===== src/rtl/baud_pkg.sv =====
// Shared defaults and divisor helper for the baud-rate tick generator.
package baud_pkg;

    localparam int unsigned CNT_W_DEF  = 20;
    localparam int unsigned OVS_DEF    = 16;
    localparam int unsigned FRAC_W_DEF = 4;
    localparam int unsigned OVS_W      = $clog2(OVS_DEF);

    // Works on the low two bits only so it stays width-independent:
    // a divisor of 0 or 1 (upper bits all zero) becomes 2.
    function automatic logic [1:0] clamp_div(input logic [1:0] lo, input logic hi_zero);
        return (hi_zero && !lo[1]) ? 2'b10 : lo;
    endfunction

endpackage


===== src/rtl/baud_frac_acc.sv =====
// Fractional divisor accumulator: adds frac at each period start, reports the carry.
module baud_frac_acc
    import baud_pkg::*;
#(
    parameter int unsigned FRAC_W = FRAC_W_DEF
) (
    input  logic              clk,
    input  logic              rst,
    input  logic              clr_i,
    input  logic              start_i,
    input  logic [FRAC_W-1:0] frac_i,
    output logic              carry_o
);

    logic [FRAC_W-1:0] acc_q, acc_d;
    logic [FRAC_W:0]   sum;

    always_comb begin
        sum   = {1'b0, acc_q} + {1'b0, frac_i};
        acc_d = acc_q;
        if (clr_i) begin
            acc_d = '0;
        end else if (start_i) begin
            acc_d = sum[FRAC_W-1:0];
        end
    end

    assign carry_o = start_i & sum[FRAC_W];

    always_ff @(posedge clk or posedge rst) begin
        if (rst) begin
            acc_q <= '0;
        end else begin
            acc_q <= acc_d;
        end
    end

endmodule


===== src/rtl/baud_gen.sv =====
// Baud-rate tick generator: runtime divisor, oversample counter, bit and mid-bit ticks.
// Define BAUD_GEN_FRAC_EN to build the fractional divisor accumulator.
module baud_gen
    import baud_pkg::*;
#(
    parameter int unsigned CNT_W  = CNT_W_DEF,
    parameter int unsigned OVS    = OVS_DEF,
    parameter int unsigned FRAC_W = FRAC_W_DEF
) (
    input  logic                   clk,
    input  logic                   rst,
    input  logic                   en,
    input  logic                   restart,
    input  logic [CNT_W-1:0]       div,
    input  logic [FRAC_W-1:0]      frac,
    output logic                   ovs_tick,
    output logic                   bit_tick,
    output logic                   mid_tick,
    output logic [CNT_W-1:0]       cnt,
    output logic [$clog2(OVS)-1:0] ovs_cnt,
    output logic                   div_err
);

    localparam int unsigned OVS_B = $clog2(OVS);
    localparam logic [OVS_B-1:0] OVS_HALF = OVS_B'(OVS / 2);
    localparam logic [OVS_B-1:0] OVS_MAX  = OVS_B'(OVS - 1);

    logic [CNT_W-1:0] cnt_q, cnt_d;
    logic [OVS_B-1:0] ovs_cnt_q, ovs_cnt_d;
    logic [CNT_W-1:0] div_q, div_d;
    logic             carry_q, carry_d;
    logic             started_q, started_d;
    logic             err_q, err_d;
    logic             ovs_tick_q, ovs_tick_d;
    logic             bit_tick_q, bit_tick_d;
    logic             mid_tick_q, mid_tick_d;

    logic             carry;
    logic             wrap;
    logic             start;
    logic             div_small;
    logic [CNT_W-1:0] div_clamped;
    logic [CNT_W-1:0] lim;
    logic [CNT_W-1:0] lim_m1;

    assign div_small   = ~|div[CNT_W-1:1];
    assign div_clamped = {div[CNT_W-1:2], clamp_div(div[1:0], ~|div[CNT_W-1:2])};

    // Saturate so an all-ones divisor with a carry cannot wrap to zero.
    assign lim    = (carry_q && (div_q != '1)) ? div_q + 1'b1 : div_q;
    assign lim_m1 = lim - 1'b1;

    // The first enabled cycle after reset/restart and every wrap begin a period.
    assign wrap  = en & ~restart & started_q & (cnt_q == lim_m1);
    assign start = en & ~restart & (~started_q | wrap);

`ifdef BAUD_GEN_FRAC_EN
    baud_frac_acc #(
        .FRAC_W(FRAC_W)
    ) u_frac_acc (
        .clk    (clk),
        .rst    (rst),
        .clr_i  (restart),
        .start_i(start),
        .frac_i (frac),
        .carry_o(carry)
    );
`else
    logic unused_frac;
    assign unused_frac = ^frac;
    assign carry       = 1'b0;
`endif

    always_comb begin
        cnt_d      = cnt_q;
        ovs_cnt_d  = ovs_cnt_q;
        div_d      = div_q;
        carry_d    = carry_q;
        started_d  = started_q;
        err_d      = err_q;
        ovs_tick_d = 1'b0;
        bit_tick_d = 1'b0;
        mid_tick_d = 1'b0;

        if (restart) begin
            cnt_d     = '0;
            ovs_cnt_d = '0;
            started_d = 1'b0;
        end else if (en) begin
            started_d = 1'b1;
            if (wrap) begin
                cnt_d      = '0;
                ovs_cnt_d  = ovs_cnt_q + 1'b1;
                ovs_tick_d = 1'b1;
                bit_tick_d = (ovs_cnt_q == OVS_MAX);
                mid_tick_d = (ovs_cnt_d == OVS_HALF);
            end else begin
                cnt_d = cnt_q + 1'b1;
            end
            if (start) begin
                div_d   = div_clamped;
                carry_d = carry;
                if (div_small) begin
                    err_d = 1'b1;
                end
            end
        end
    end

    always_ff @(posedge clk or posedge rst) begin
        if (rst) begin
            cnt_q      <= '0;
            ovs_cnt_q  <= '0;
            div_q      <= '0;
            carry_q    <= 1'b0;
            started_q  <= 1'b0;
            err_q      <= 1'b0;
            ovs_tick_q <= 1'b0;
            bit_tick_q <= 1'b0;
            mid_tick_q <= 1'b0;
        end else begin
            cnt_q      <= cnt_d;
            ovs_cnt_q  <= ovs_cnt_d;
            div_q      <= div_d;
            carry_q    <= carry_d;
            started_q  <= started_d;
            err_q      <= err_d;
            ovs_tick_q <= ovs_tick_d;
            bit_tick_q <= bit_tick_d;
            mid_tick_q <= mid_tick_d;
        end
    end

    assign ovs_tick = ovs_tick_q;
    assign bit_tick = bit_tick_q;
    assign mid_tick = mid_tick_q;
    assign cnt      = cnt_q;
    assign ovs_cnt  = ovs_cnt_q;
    assign div_err  = err_q;

endmodule

===== config.mk =====
export PLATFORM = asap7
export DESIGN_NAME = baud_gen
export DESIGN_NICKNAME = d
export VERILOG_FILES = /design/src/rtl/baud_pkg.sv /design/src/rtl/baud_frac_acc.sv /design/src/rtl/baud_gen.sv
export SDC_FILE = /design/constraint.sdc
export NUM_CORES = 1
export LEC_CHECK = 0
export BUFFER_PORTS_ARGS = -buffer_cell BUFx2_ASAP7_75t_R
export CORE_ASPECT_RATIO = 0.6
export CORE_MARGIN = 1.5
export CORE_UTILIZATION = 60
export CORNER = TC
export CTS_CLUSTER_SIZE = 25
export DETAILED_ROUTE_END_ITERATION = 8
export PLACE_DENSITY = 0.88
export SLEW_MARGIN = 20
export SYNTH_ARGS = -nofsm -noshare
export SYNTH_HDL_FRONTEND = slang
export SYNTH_HIERARCHICAL = 1
export SYNTH_MINIMUM_KEEP_SIZE = 0
export SYNTH_SLANG_ARGS = --single-unit

===== constraint.sdc =====
# times in ps, capacitances in fF
create_clock -name clk -period 420 [get_ports clk]
set_input_delay 21 -clock clk [delete_from_list [all_inputs] [get_ports clk]]
set_output_delay 21 -clock clk [all_outputs]
set_load 1 [all_outputs]

-- Word-level counts from Yosys, hierarchy flattened
Index checks and enable logic that the tools add are counted.
- reduce and logical (&&, ||, !) cells: 10
- bitwise gates (word level): 8
- $add $sub $neg: 3
- equal/unequal tests: 3
- mux-type cells: 18
- operator list (kind ; number):
    $mux 20 ; 3
    $add 20x1->20 const B ; 1
    $eq 20x20->1 ; 1
    $sub 20x1->20 const B ; 1
    $reduce_or 19->1 ; 1
    $reduce_or 18->1 ; 1
    $mux 4 ; 3
    $mux 1 ; 11
    $eq 4x4->1 const B ; 2
    $add 4x1->4 const B ; 1
    $and 1x1->1 ; 4
    $reduce_and 4->1 ; 1
    $reduce_bool 2->1 ; 2
    $not 1->1 ; 3
    $reduce_and 3->1 ; 1
    $logic_not 1->1 ; 2
    $mux 2 ; 1
    $reduce_and 2->1 ; 1
    $logic_and 1x1->1 ; 1
    $or 1x1->1 ; 1
- bits in registers: 49
- bits of input ports: 28
- output and inout port bits: 28

-- Depth between registers and ports, before layout
Gate-level depths: netlist of run 1.
- depth in word-level cells: 7
- mapped depth: 10
- gate-level depth less buffers: 7

-- Least setup slack after synthesis of run 1
OpenSTA, ideal clock, no wires.
- path type: register to register
- start: register div_q[4]
- end: register err_q (netlist: div_err)
- data required time: 401.2 ps
- path buffers: 1
- cell stages (with the launch flop): 9
- data arrival time: 372.0 ps
- path slack: 29.2 ps
- cells stage by stage: DFFASRHQNx1 AND5x2 AND2x4 XNOR2x2 OR5x1 AOI211x1 BUFx3 AND3x1 OA21x2
- cells in the longest elaborated chain, start to end: 6
- RTL lines (item ; line ; source):
    from (decl) ; baud_gen.sv:30 ; logic [CNT_W-1:0] div_q, div_d;
    from (signal assigned) ; baud_gen.sv:124 ; div_q <= div_d;
    $sub 20x1->20 ; baud_gen.sv:51 ; assign lim_m1 = lim - 1'b1;
    $eq 20x20->1 ; baud_gen.sv:54 ; assign wrap = en & ~restart & started_q & (cnt_q == lim_m1);
    $and 1x1->1 ; baud_gen.sv:54 ;
    $or 1x1->1 ; baud_gen.sv:55 ; assign start = en & ~restart & (~started_q | wrap);
    $and 1x1->1 ; baud_gen.sv:55 ;
    $reduce_and 4->1 (no source line) ; -- ;
    to (signal assigned) ; baud_gen.sv:127 ; err_q <= err_d;
    to (decl) ; baud_gen.sv:33 ; logic err_q, err_d;
No other way between the ends.
A chain may end at the register's enable or synchronous reset.

-- Worst setup path in the final report of run 1
- start: register div_q[0]
- end: register err_q (netlist: div_err)
Same word-level chain as after synthesis.

==> results.yml, run 1 <==
timing:
  slew_viol_final: 0
  tns_ps: 0
  fin_skew_ps: 4.43
  maxSlewHeadroom_pct: 27.9
  worst_slack_ps: 10.3
  hold_violations: 0
  setup_viol: 0
  worst_pin_slew_ps: 231
  hold-worst-slack_ps: 2.52
  min_period_ps: 410
  max_freq_ghz: 2.44
  fin_crit_sh_pct: 97.6
  rsz0062_at_grt: "no"
placement:
  gp_congestion: 0.569
  numPortBuffers: 51
  place_area_sq_um: 66.8
  pre_cts_ws_ps: -17.7
  hpwl_um: 1010
logic_synthesis:
  synth_seq_cells: 49
  synth_comb_area_leader: "simple AND/OR/NAND/NOR gates"
  yosysUniqueCellTypes: 38
  synth_compound_area_share_pct: 19.1
  synth-simple-area-share_pct: 31.3
  synth_area_sq_um: 60.0
  synth-async-reset-ratio_pct: 100
  synth_fa_ha_area_share_pct: 0
  synth_xor_xnor_area_share_pct: 9.91
  synth_ff_type: "DFFASRHQNx1"
  yosys_warnings: 32
  syn_inst: 447
  ys_seq_area_share_pct: 31.0
  avgSynthCellArea_sq_um: 0.134
cells_and_area:
  synthToLayoutAreaGrowth_pct: 14.2
  fin_util_pct: 70.5
  final_area_sq_um: 68.5
  nNetsFinal: 577
  multiInputGateArea_sq_um: 36.2
  seqCellArea_sq_um: 18.6
  drive_gt1_share_pct: 31.6
  nFillCells: 495
  n_antenna_cell: 0
pwr:
  cellLeakagePower_nw: 48.4
  p_per_area_nw_per_um2: 6770
  vdd_drop_max_v: 0.00248
routing:
  firstDrtPassIters: 4
  wl_um: 1360
  wl_per_cell_um: 2.24
  drt_iter0_drc: 159
  ant_nets: 0
  avgViaCountPerCell: 8.04
  drc_errors: 0
  via_count: 4870
die:
  dieArea_sq_um: 171
  io_pins: 56
  coreArea_sq_um: 97.2
  die_h_um: 10.7
  die_w_um: 15.9
  start_util_pct: 61.8
  num_rows: 28
setup_path:
  cp-start-kind: "flop"
  worstSetupPathType: "reg2reg"
  cp.arrival_ps: 457
  r2r_end: "div_err$_DFFE_PP0P_"
  worstSetupEndpointType: "flop"
  critPathMaxFanout: 21
  rr_startpoint: "div_q[0]$_DFFE_PP0P_"
  r2r_cells: 8
  rrSetupSlack_ps: 10
  crit_required_ps: 467
min_path:
  holdCritStartpoint: "div[1]"
  min_to: "div_err$_DFFE_PP0P_"
  min_path_type: "in2reg"
  hold_depth: 4
clocking:
  cts_sinks: 49
  cts_max_level: 2
  clockRootBuffer: "BUFx4"
  tritoncts.num_buffers: 5
  cts_tree: "built"
  clk_latency_ps: 60
  clk_pin_slew_ps: 29
  clock_tree.buffer_depth: 2
global_routing:
  grt_usage_pct: 9.64
  grt_max_degree: 50
  grt_first_pass_wirelength_um: 2120
  grt_overflow: 0
  grt_pass1_vias: 4315
run:
  cap_violations: 0
outcome:
  status: "finished clean"
## per-stage QoR
step / instances / power (mW)
floorplan: 495 / 0.333
global placement: 589 / 0.365
detailed placement: 589 / 0.370
CTS: 601 / 0.456
global route: 606 / 0.478
finish: 606 / 0.464
## cells in the mapped netlist (2+ instances only)
library cell | number | area, sq um
XOR2x2 | 9 | 1.44
AO211x2 | 2 | 0.467
OAI21x1 | 9 | 1.05
AOI21x1 | 6 | 0.700
NOR2x1 | 7 | 0.612
NAND2x1 | 15 | 1.31
OR3x1 | 15 | 1.31
BUFx2 | 28 | 2.04
AND5x2 | 2 | 0.583
AND4x1 | 22 | 2.25
NAND3x1 | 3 | 0.481
DFFASRHQNx1 | 49 | 18.6
XNOR2x2 | 27 | 4.33
OR4x1 | 12 | 1.22
AOI211x1 | 24 | 4.20
AND5x1 | 25 | 2.92
AND2x2 | 25 | 2.19
NOR3x1 | 3 | 0.481
AO221x1 | 19 | 2.77
OR5x1 | 3 | 0.350
BUFx3 | 4 | 0.350
AND3x1 | 46 | 4.02
OA21x2 | 3 | 0.306
AO21x1 | 9 | 0.787
OR2x2 | 9 | 0.787
BUFx6f | 2 | 0.292
INVx1 | 58 | 2.54
## layer usage
layer | up-vias | track usage (%) | wire [um]
M1 | 1781 | - | -
M2 | 2582 | 23.1 | 481
M3 | 442 | 18.7 | 639
M4 | 57 | 3.10 | 194
M5 | 4 | 1.97 | 36
M6 | 4 | 0 | 0
M7 | - | 0 | 3
## worst max-delay path by stage
stage,start,end,slack (ps),cells after the start
global placement,div_q[0]$_DFFE_PP0P_,div_q[0]$_DFFE_PP0P_,-8,8
CTS,div_q[3]$_DFFE_PP0P_,div_err$_DFFE_PP0P_,9,8
finish,div_q[0]$_DFFE_PP0P_,div_err$_DFFE_PP0P_,10,8
global route,div_q[0]$_DFFE_PP0P_,div_err$_DFFE_PP0P_,0.5,8
floorplan,div_q[4]$_DFFE_PP0P_,div_err$_DFFE_PP0P_,29,8
detailed placement,div_q[0]$_DFFE_PP0P_,div_q[0]$_DFFE_PP0P_,-18,8
## cells in the final DEF, fill, tap and decap left out, types with 12 or more instances in the layout
cell type     n
BUFx3        24
XNOR2x2      27
INVx1        57
AOI211x1     24
AND3x1       46
DFFASRHQNx1  49
NAND2x1      15
AND5x1       25
OR3x1        15
TIEHIx1      49
AND2x2       25
BUFx2        55
AND4x1       21
OR4x1        12
AO221x1      19
## area by class of cell
type	count	share of cell area [%]
Multi-Input combinational cell	305	52.8
Sequential cell	49	27.1
Timing Repair Buffer	81	9.44
Inverter	58	3.72
Tie cell	49	3.13
Tap cell	56	2.38
Clock buffer	8	1.45
## repair_timing
action / CTS / global route
hold buffers: 3 / 0
pin swaps: 1 / 2
endpoints found under the hold margin: 3 / 0
cloned: 0 / 0
setup buffers: 1 / 5
resized for setup: 1 / 0
endpoints found under the setup margin: 9 / 2
## logic make-up after synthesis
kind of cell	Yosys count
XOR/XNOR	37
AND/OR/NAND/NOR	189
flip-flops	49
buffers and inverters	92
other	1
AO/OA/AOI/OAI	79
## sequential cells by signal, summed over array words and instances (netlist names)
name       count
ovs_cnt        4
cnt           20
bit_tick       1
ovs_tick       1
mid_tick       1
started_q      1
div_err        1
div_q         20
## report_power, final
part / switching (mW) / total, mW / internal (mW)
Combinational: 0.129 / 0.244 / 0.115
Sequential: 0.0196 / 0.132 / 0.112
Clock: 0.0447 / 0.0886 / 0.0439
## worst max-delay path: stages (launching register included)
cell and delay (ps):
DFFASRHQNx1 77, AND5x2 59, AND2x4 32, XNOR2x2 37
OR5x1 57, AOI211x1 34, BUFx6f 35, AND3x1 35
OA21x2 26
Power figures use the tool's default switching activity.
==> run 2, diff against run 1 <==
CORE_UTILIZATION = 50   (was 60)
PLACE_DENSITY = 0.77   (was 0.88)
==> run 2 against run 1 <==
Net effect:
- sequential power hardly changed
- via count is 0.62% higher
- clock-buffer cell count is 2 lower
- power is 2.3% lower
- first-iteration DRC count is 35% lower
- die area is 15% higher
- hold slack better by 6.8 ps
- final cell count is 0.33% higher
- final area is 0.40% lower
- worst setup slack worse by 1.8 ps
- flip-flop and latch count stayed put
==> results.yml, run 2 (synthesized netlist as in run 1, its figures left out) <==
global_routing:
  grt_usage_pct: 8.73
  grt_pass1_vias: 4467
  grt_first_pass_wirelength_um: 2290
  grt_busiest_layer: "M2"
  grt_util_m2_pct: 21.8
  grt_overflow: 0
  use_m4_pct: 2.27
  grt_max_degree: 50
  use_m3_pct: 16.5
timing:
  fin_skew_ps: 4.61
  setup_viol: 0
  max_freq_ghz: 2.43
  tns_ps: 0
  hold_violations: 0
  fin_crit_sh_pct: 98.0
  maxSlewHeadroom_pct: 27.1
  worst_slack_ps: 8.45
  slew_viol_final: 0
  worst_pin_slew_ps: 233
  min_period_ps: 412
  rsz0062_at_grt: "no"
setup_path:
  cp-start-kind: "flop"
  slowest_delay_ps: 79
  rrSetupSlack_ps: 8
  r2r_cells: 8
  cp.arrival_ps: 468
  worstSetupEndpointType: "flop"
  path_cells: "AND5x2 -> AND5x1 -> XOR2x2 -> OR4x1 -> OR3x1 -> OR3x1 -> BUFx6f -> AND4x1"
  crit_required_ps: 476
  critPathMostFrequentCell: "OR3x1"
  slowest_stage: "DFFASRHQNx1"
  critPathMaxFanout: 17
  worstSetupPathType: "reg2reg"
cells_and_area:
  drive_gt1_share_pct: 31.4
  synthToLayoutAreaGrowth_pct: 13.8
  most-common-layout-cells: "57 x INVx1, 55 x BUFx2, 49 x DFFASRHQNx1, 49 x TIEHIx1, 46 x AND3x1"
  nNetsFinal: 575
  final_common_cell: "INVx1"
  n_antenna_cell: 0
clocking:
  clk_latency_ps: 61
  clk_pin_slew_ps: 29
  clock_tree.buffer_depth: 2
  tritoncts.num_buffers: 5
  cts_tree: "built"
  cts_sinks: 49
  cts_max_level: 2
  clockRootBuffer: "BUFx4"
routing:
  avgViaCountPerCell: 8.06
  m2_length_um: 542
  firstDrtPassIters: 4
  wl_m4_um: 188
  wl_um: 1430
  drt_iter0_drc: 104
  ant_nets: 0
  via_count: 4900
  drc_errors: 0
  wl_m3_um: 664
  wl_per_cell_um: 2.35
die:
  die_h_um: 11.5
  dieArea_sq_um: 197
  io_pins: 56
  die_w_um: 17.1
  coreArea_sq_um: 114
  num_rows: 30
  start_util_pct: 52.6
pwr:
  vdd_drop_max_v: 0.00221
  p_per_area_nw_per_um2: 6640
  cellLeakagePower_nw: 47.7
run:
  cap_violations: 0
placement:
  pre_cts_ws_ps: 7.03
  hpwl_um: 1050
  numPortBuffers: 51
  gp_congestion: 0.580
outcome:
  status: "finished clean"
min_path:
  min_path_type: "in2reg"
  hold_depth: 4
run 2: cell types whose count changed in the layout (fill, tap and decap cells not counted), sizes merged:
cell / change
INV: +2
BUF: -4
run 2: path summary, 6_finish.rpt:
check                                       to                   start
max                        cnt[13]$_DFFE_PP0P_    div_q[3]$_DFFE_PP0P_
min                         cnt[0]$_DFFE_PP0P_                 restart
max reg2reg                cnt[13]$_DFFE_PP0P_    div_q[3]$_DFFE_PP0P_
min reg2reg                 bit_tick$_DFF_PP0_  ovs_cnt[3]$_DFFE_PP0P_
max in group asynchronous  cnt[18]$_DFFE_PP0P_                     rst
min in group asynchronous   mid_tick$_DFF_PP0_                     rst
run 2: cell type report:
cell class | instances | area, sq um
clock inverters | 2 | 0.160
repair buffers | 79 | 6.23
clock buffers | 6 | 0.685
fillers | 641 | 45.9
flip-flops and latches | 49 | 18.6
multi-input cells | 305 | 36.2
well taps | 60 | 1.75
inverters | 58 | 2.55
tie cells | 49 | 2.14
run 2: where the power goes:
part           total (mW)  internal (mW)  switching [mW]
registers           0.131          0.112          0.0186
clock network      0.0807         0.0318          0.0489
logic               0.242          0.112           0.130
run 2: what timing repair did:
action | in CTS | in global routing
endpoints found under the hold margin | 5 | 0
hold buffers | 4 | 0
setup buffers | 0 | 0
setup endpoints to repair | 0 | 40
gates resized for setup | 0 | 1
run 2: metal layers:
| metal | vias up | part of all wire, % |
|---|---|---|
| M7 | - | 0 |
| M6 | 0 | 0 |
| M5 | 0 | 2.5 |
| M4 | 49 | 13 |
| M3 | 408 | 46 |
| M2 | 2666 | 38 |
| M1 | 1777 | - |
run 2: metrics by stage:
step	total power [mW]	area [sq um]	util, %	instances	hold WS, ps
final	0.453	68.3	59.8	608	9.35
after global placement	0.367	67.1	58.8	596	48.2
after global routing	0.468	68.3	59.8	608	8.73
after detailed placement	0.371	67.1	58.8	596	48.8
after CTS	0.451	68.2	59.8	608	8.23
after floorplan	0.333	62.1	-	495	42.9
run 2: worst max-delay path: cells and delay by family (launching register included):
| kind | cells | cell delay [ps] |
|---|---|---|
| buffers and inverters | 1 | 30 |
| and+or+nand+nor | 6 | 258 |
| DFF | 1 | 79 |
| xor gates and xnor gates | 1 | 32 |
==> run 3, diff against run 2 <==
RECOVER_POWER = 50   (was not set)
SLEW_MARGIN = 15   (was 20)
==> run 3 against run 2 <==
Net effect:
- the run now ends with capacitance limit, slew limit unresolved
- clock skew unchanged
- first-iteration DRC count unchanged
- register-to-register slack about the same
- via count unchanged
- sequential power about the same
- critical path type unchanged
==> results.yml, run 3 (synthesized netlist as in run 1, its figures left out) <==
run:
  cap_violations: 1
routing:
  wl_um: 1430
  via_count: 4900
  drc_errors: 0
  wl_per_cell_um: 2.35
  avgViaCountPerCell: 8.06
  ant_nets: 0
  firstDrtPassIters: 4
  drt_iter0_drc: 104
min_path:
  holdCritStartpoint: "restart"
  min_path_type: "in2reg"
  hold_depth: 4
  min_to: "cnt[0]$_DFFE_PP0P_"
global_routing:
  grt_usage_pct: 8.73
  grt_overflow: 0
  grt_pass1_vias: 4467
  grt_first_pass_wirelength_um: 2290
  grt_max_degree: 50
die:
  dieArea_sq_um: 197
  start_util_pct: 52.6
  die_w_um: 17.1
  coreArea_sq_um: 114
  num_rows: 30
  die_h_um: 11.5
  io_pins: 56
clocking:
  clk_latency_ps: 61
  clk_pin_slew_ps: 29
  clockRootBuffer: "BUFx4"
  tritoncts.num_buffers: 5
  cts_sinks: 49
  cts_tree: "built"
  clock_tree.buffer_depth: 2
  cts_max_level: 2
cells_and_area:
  synthToLayoutAreaGrowth_pct: 13.8
  n_antenna_cell: 0
  final_common_cell: "INVx1"
  finalNonFillerCells: 608
  nNetsFinal: 575
  seqCellArea_sq_um: 18.6
  most-common-layout-cells: "58 x INVx1, 55 x BUFx2, 49 x DFFASRHQNx1, 49 x TIEHIx1, 46 x AND3x1"
  nFillCells: 642
  multiInputGateArea_sq_um: 36.2
  drive_gt1_share_pct: 31.2
setup_path:
  rrSetupSlack_ps: 8
  cp-start-kind: "flop"
  rr_startpoint: "div_q[3]$_DFFE_PP0P_"
  crit_required_ps: 476
  cp.arrival_ps: 468
  worstSetupEndpointType: "flop"
  r2r_end: "cnt[13]$_DFFE_PP0P_"
  worstSetupPathType: "reg2reg"
  critPathMaxFanout: 17
  r2r_cells: 8
timing:
  hold-worst-slack_ps: 9.35
  hold_violations: 0
  fin_crit_sh_pct: 98.0
  setup_viol: 0
  tns_ps: 0
  max_freq_ghz: 2.43
  fin_skew_ps: 4.61
  slew_viol_final: 50
  maxSlewHeadroom_pct: -40.6
  min_period_ps: 412
  rsz0062_at_grt: "no"
  worst_pin_slew_ps: 450
placement:
  gp_congestion: 0.580
  hpwl_um: 1050
  numPortBuffers: 51
  dpl.cell_count: 596
outcome:
  status: "finished with violations"
  violations: "capacitance limit, slew limit"
pwr:
  vdd_drop_max_v: 0.00221
  p_per_area_nw_per_um2: 6640
  cellLeakagePower_nw: 47.7
==> run 3: changes by cell type in the layout (fill, tap and decap cells not counted) <==
cell,change
INVx1,+1
INVx2,-1
==> run 3: cell type report <==
class | count | area share (%)
clock buffer | 6 | 1.00
clock inverter | 2 | 0.235
inverter | 58 | 3.72
multi-input combinational | 305 | 53.0
sequential | 49 | 27.2
tap | 60 | 2.56
tie | 49 | 3.14
timing repair buffer | 79 | 9.12
==> run 3: power by group <==
part	total, mW	internal, mW	switching [mW]	leakage, nW
logic	0.242	0.112	0.130	39.2
clock network	0.0807	0.0318	0.0489	1.01
registers	0.131	0.112	0.0186	7.41
==> run 3: repair_timing <==
action | 4_1_cts | 5_1_grt
endpoints found under the setup margin | 0 | 40
hold buffers | 4 | 0
endpoints found under the hold margin | 5 | 0
setup buffers | 0 | 0
gates resized for setup | 0 | 1
==> run 3: layer usage <==
layer | wire [um] | vias to the layer above | track usage, % | part of all wire, %
M1 | - | 1777 | - | -
M2 | 542 | 2666 | 21.8 | 38
M3 | 664 | 408 | 16.5 | 46
M4 | 188 | 49 | 2.27 | 13
M5 | 36 | 0 | 1.87 | 2.5
M6 | 0 | 0 | 0 | 0
M7 | 0 | - | 0 | 0
==> run 3: worst max-delay path, stage by stage (launching register included) <==
cell and delay, ps:
DFFASRHQNx1 79, AND5x2 61, AND5x1 55, XOR2x2 32, OR4x1 39, OR3x1 36
OR3x1 44, BUFx6f 30, AND4x1 22
==> run 3: worst max-delay path by stage <==
stage                         startpoint                      to  slack [ps]  depth (start not counted)
finish              div_q[3]$_DFFE_PP0P_     cnt[13]$_DFFE_PP0P_           8                          8
global route        div_q[3]$_DFFE_PP0P_     cnt[13]$_DFFE_PP0P_           2                          8
CTS                 div_q[3]$_DFFE_PP0P_  ovs_cnt[2]$_DFFE_PP0P_           2                          8
detailed placement  div_q[3]$_DFFE_PP0P_  ovs_cnt[2]$_DFFE_PP0P_           7                          8
global placement    div_q[3]$_DFFE_PP0P_  ovs_cnt[2]$_DFFE_PP0P_          14                          8
floorplan           div_q[4]$_DFFE_PP0P_     div_err$_DFFE_PP0P_          29                          8
==> run 3: metrics by stage <==
step / instance area [sq um] / setup WS, ps / power (mW) / util (%)
finish: 68.2 / 8.45 / 0.453 / 59.8
global route: 68.2 / 1.65 / 0.468 / 59.8
CTS: 68.2 / 2.44 / 0.451 / 59.8
detailed placement: 67.1 / 7.03 / 0.371 / 58.8
global placement: 67.1 / 14.2 / 0.367 / 58.8
floorplan: 62.1 / 29.2 / 0.333 / -
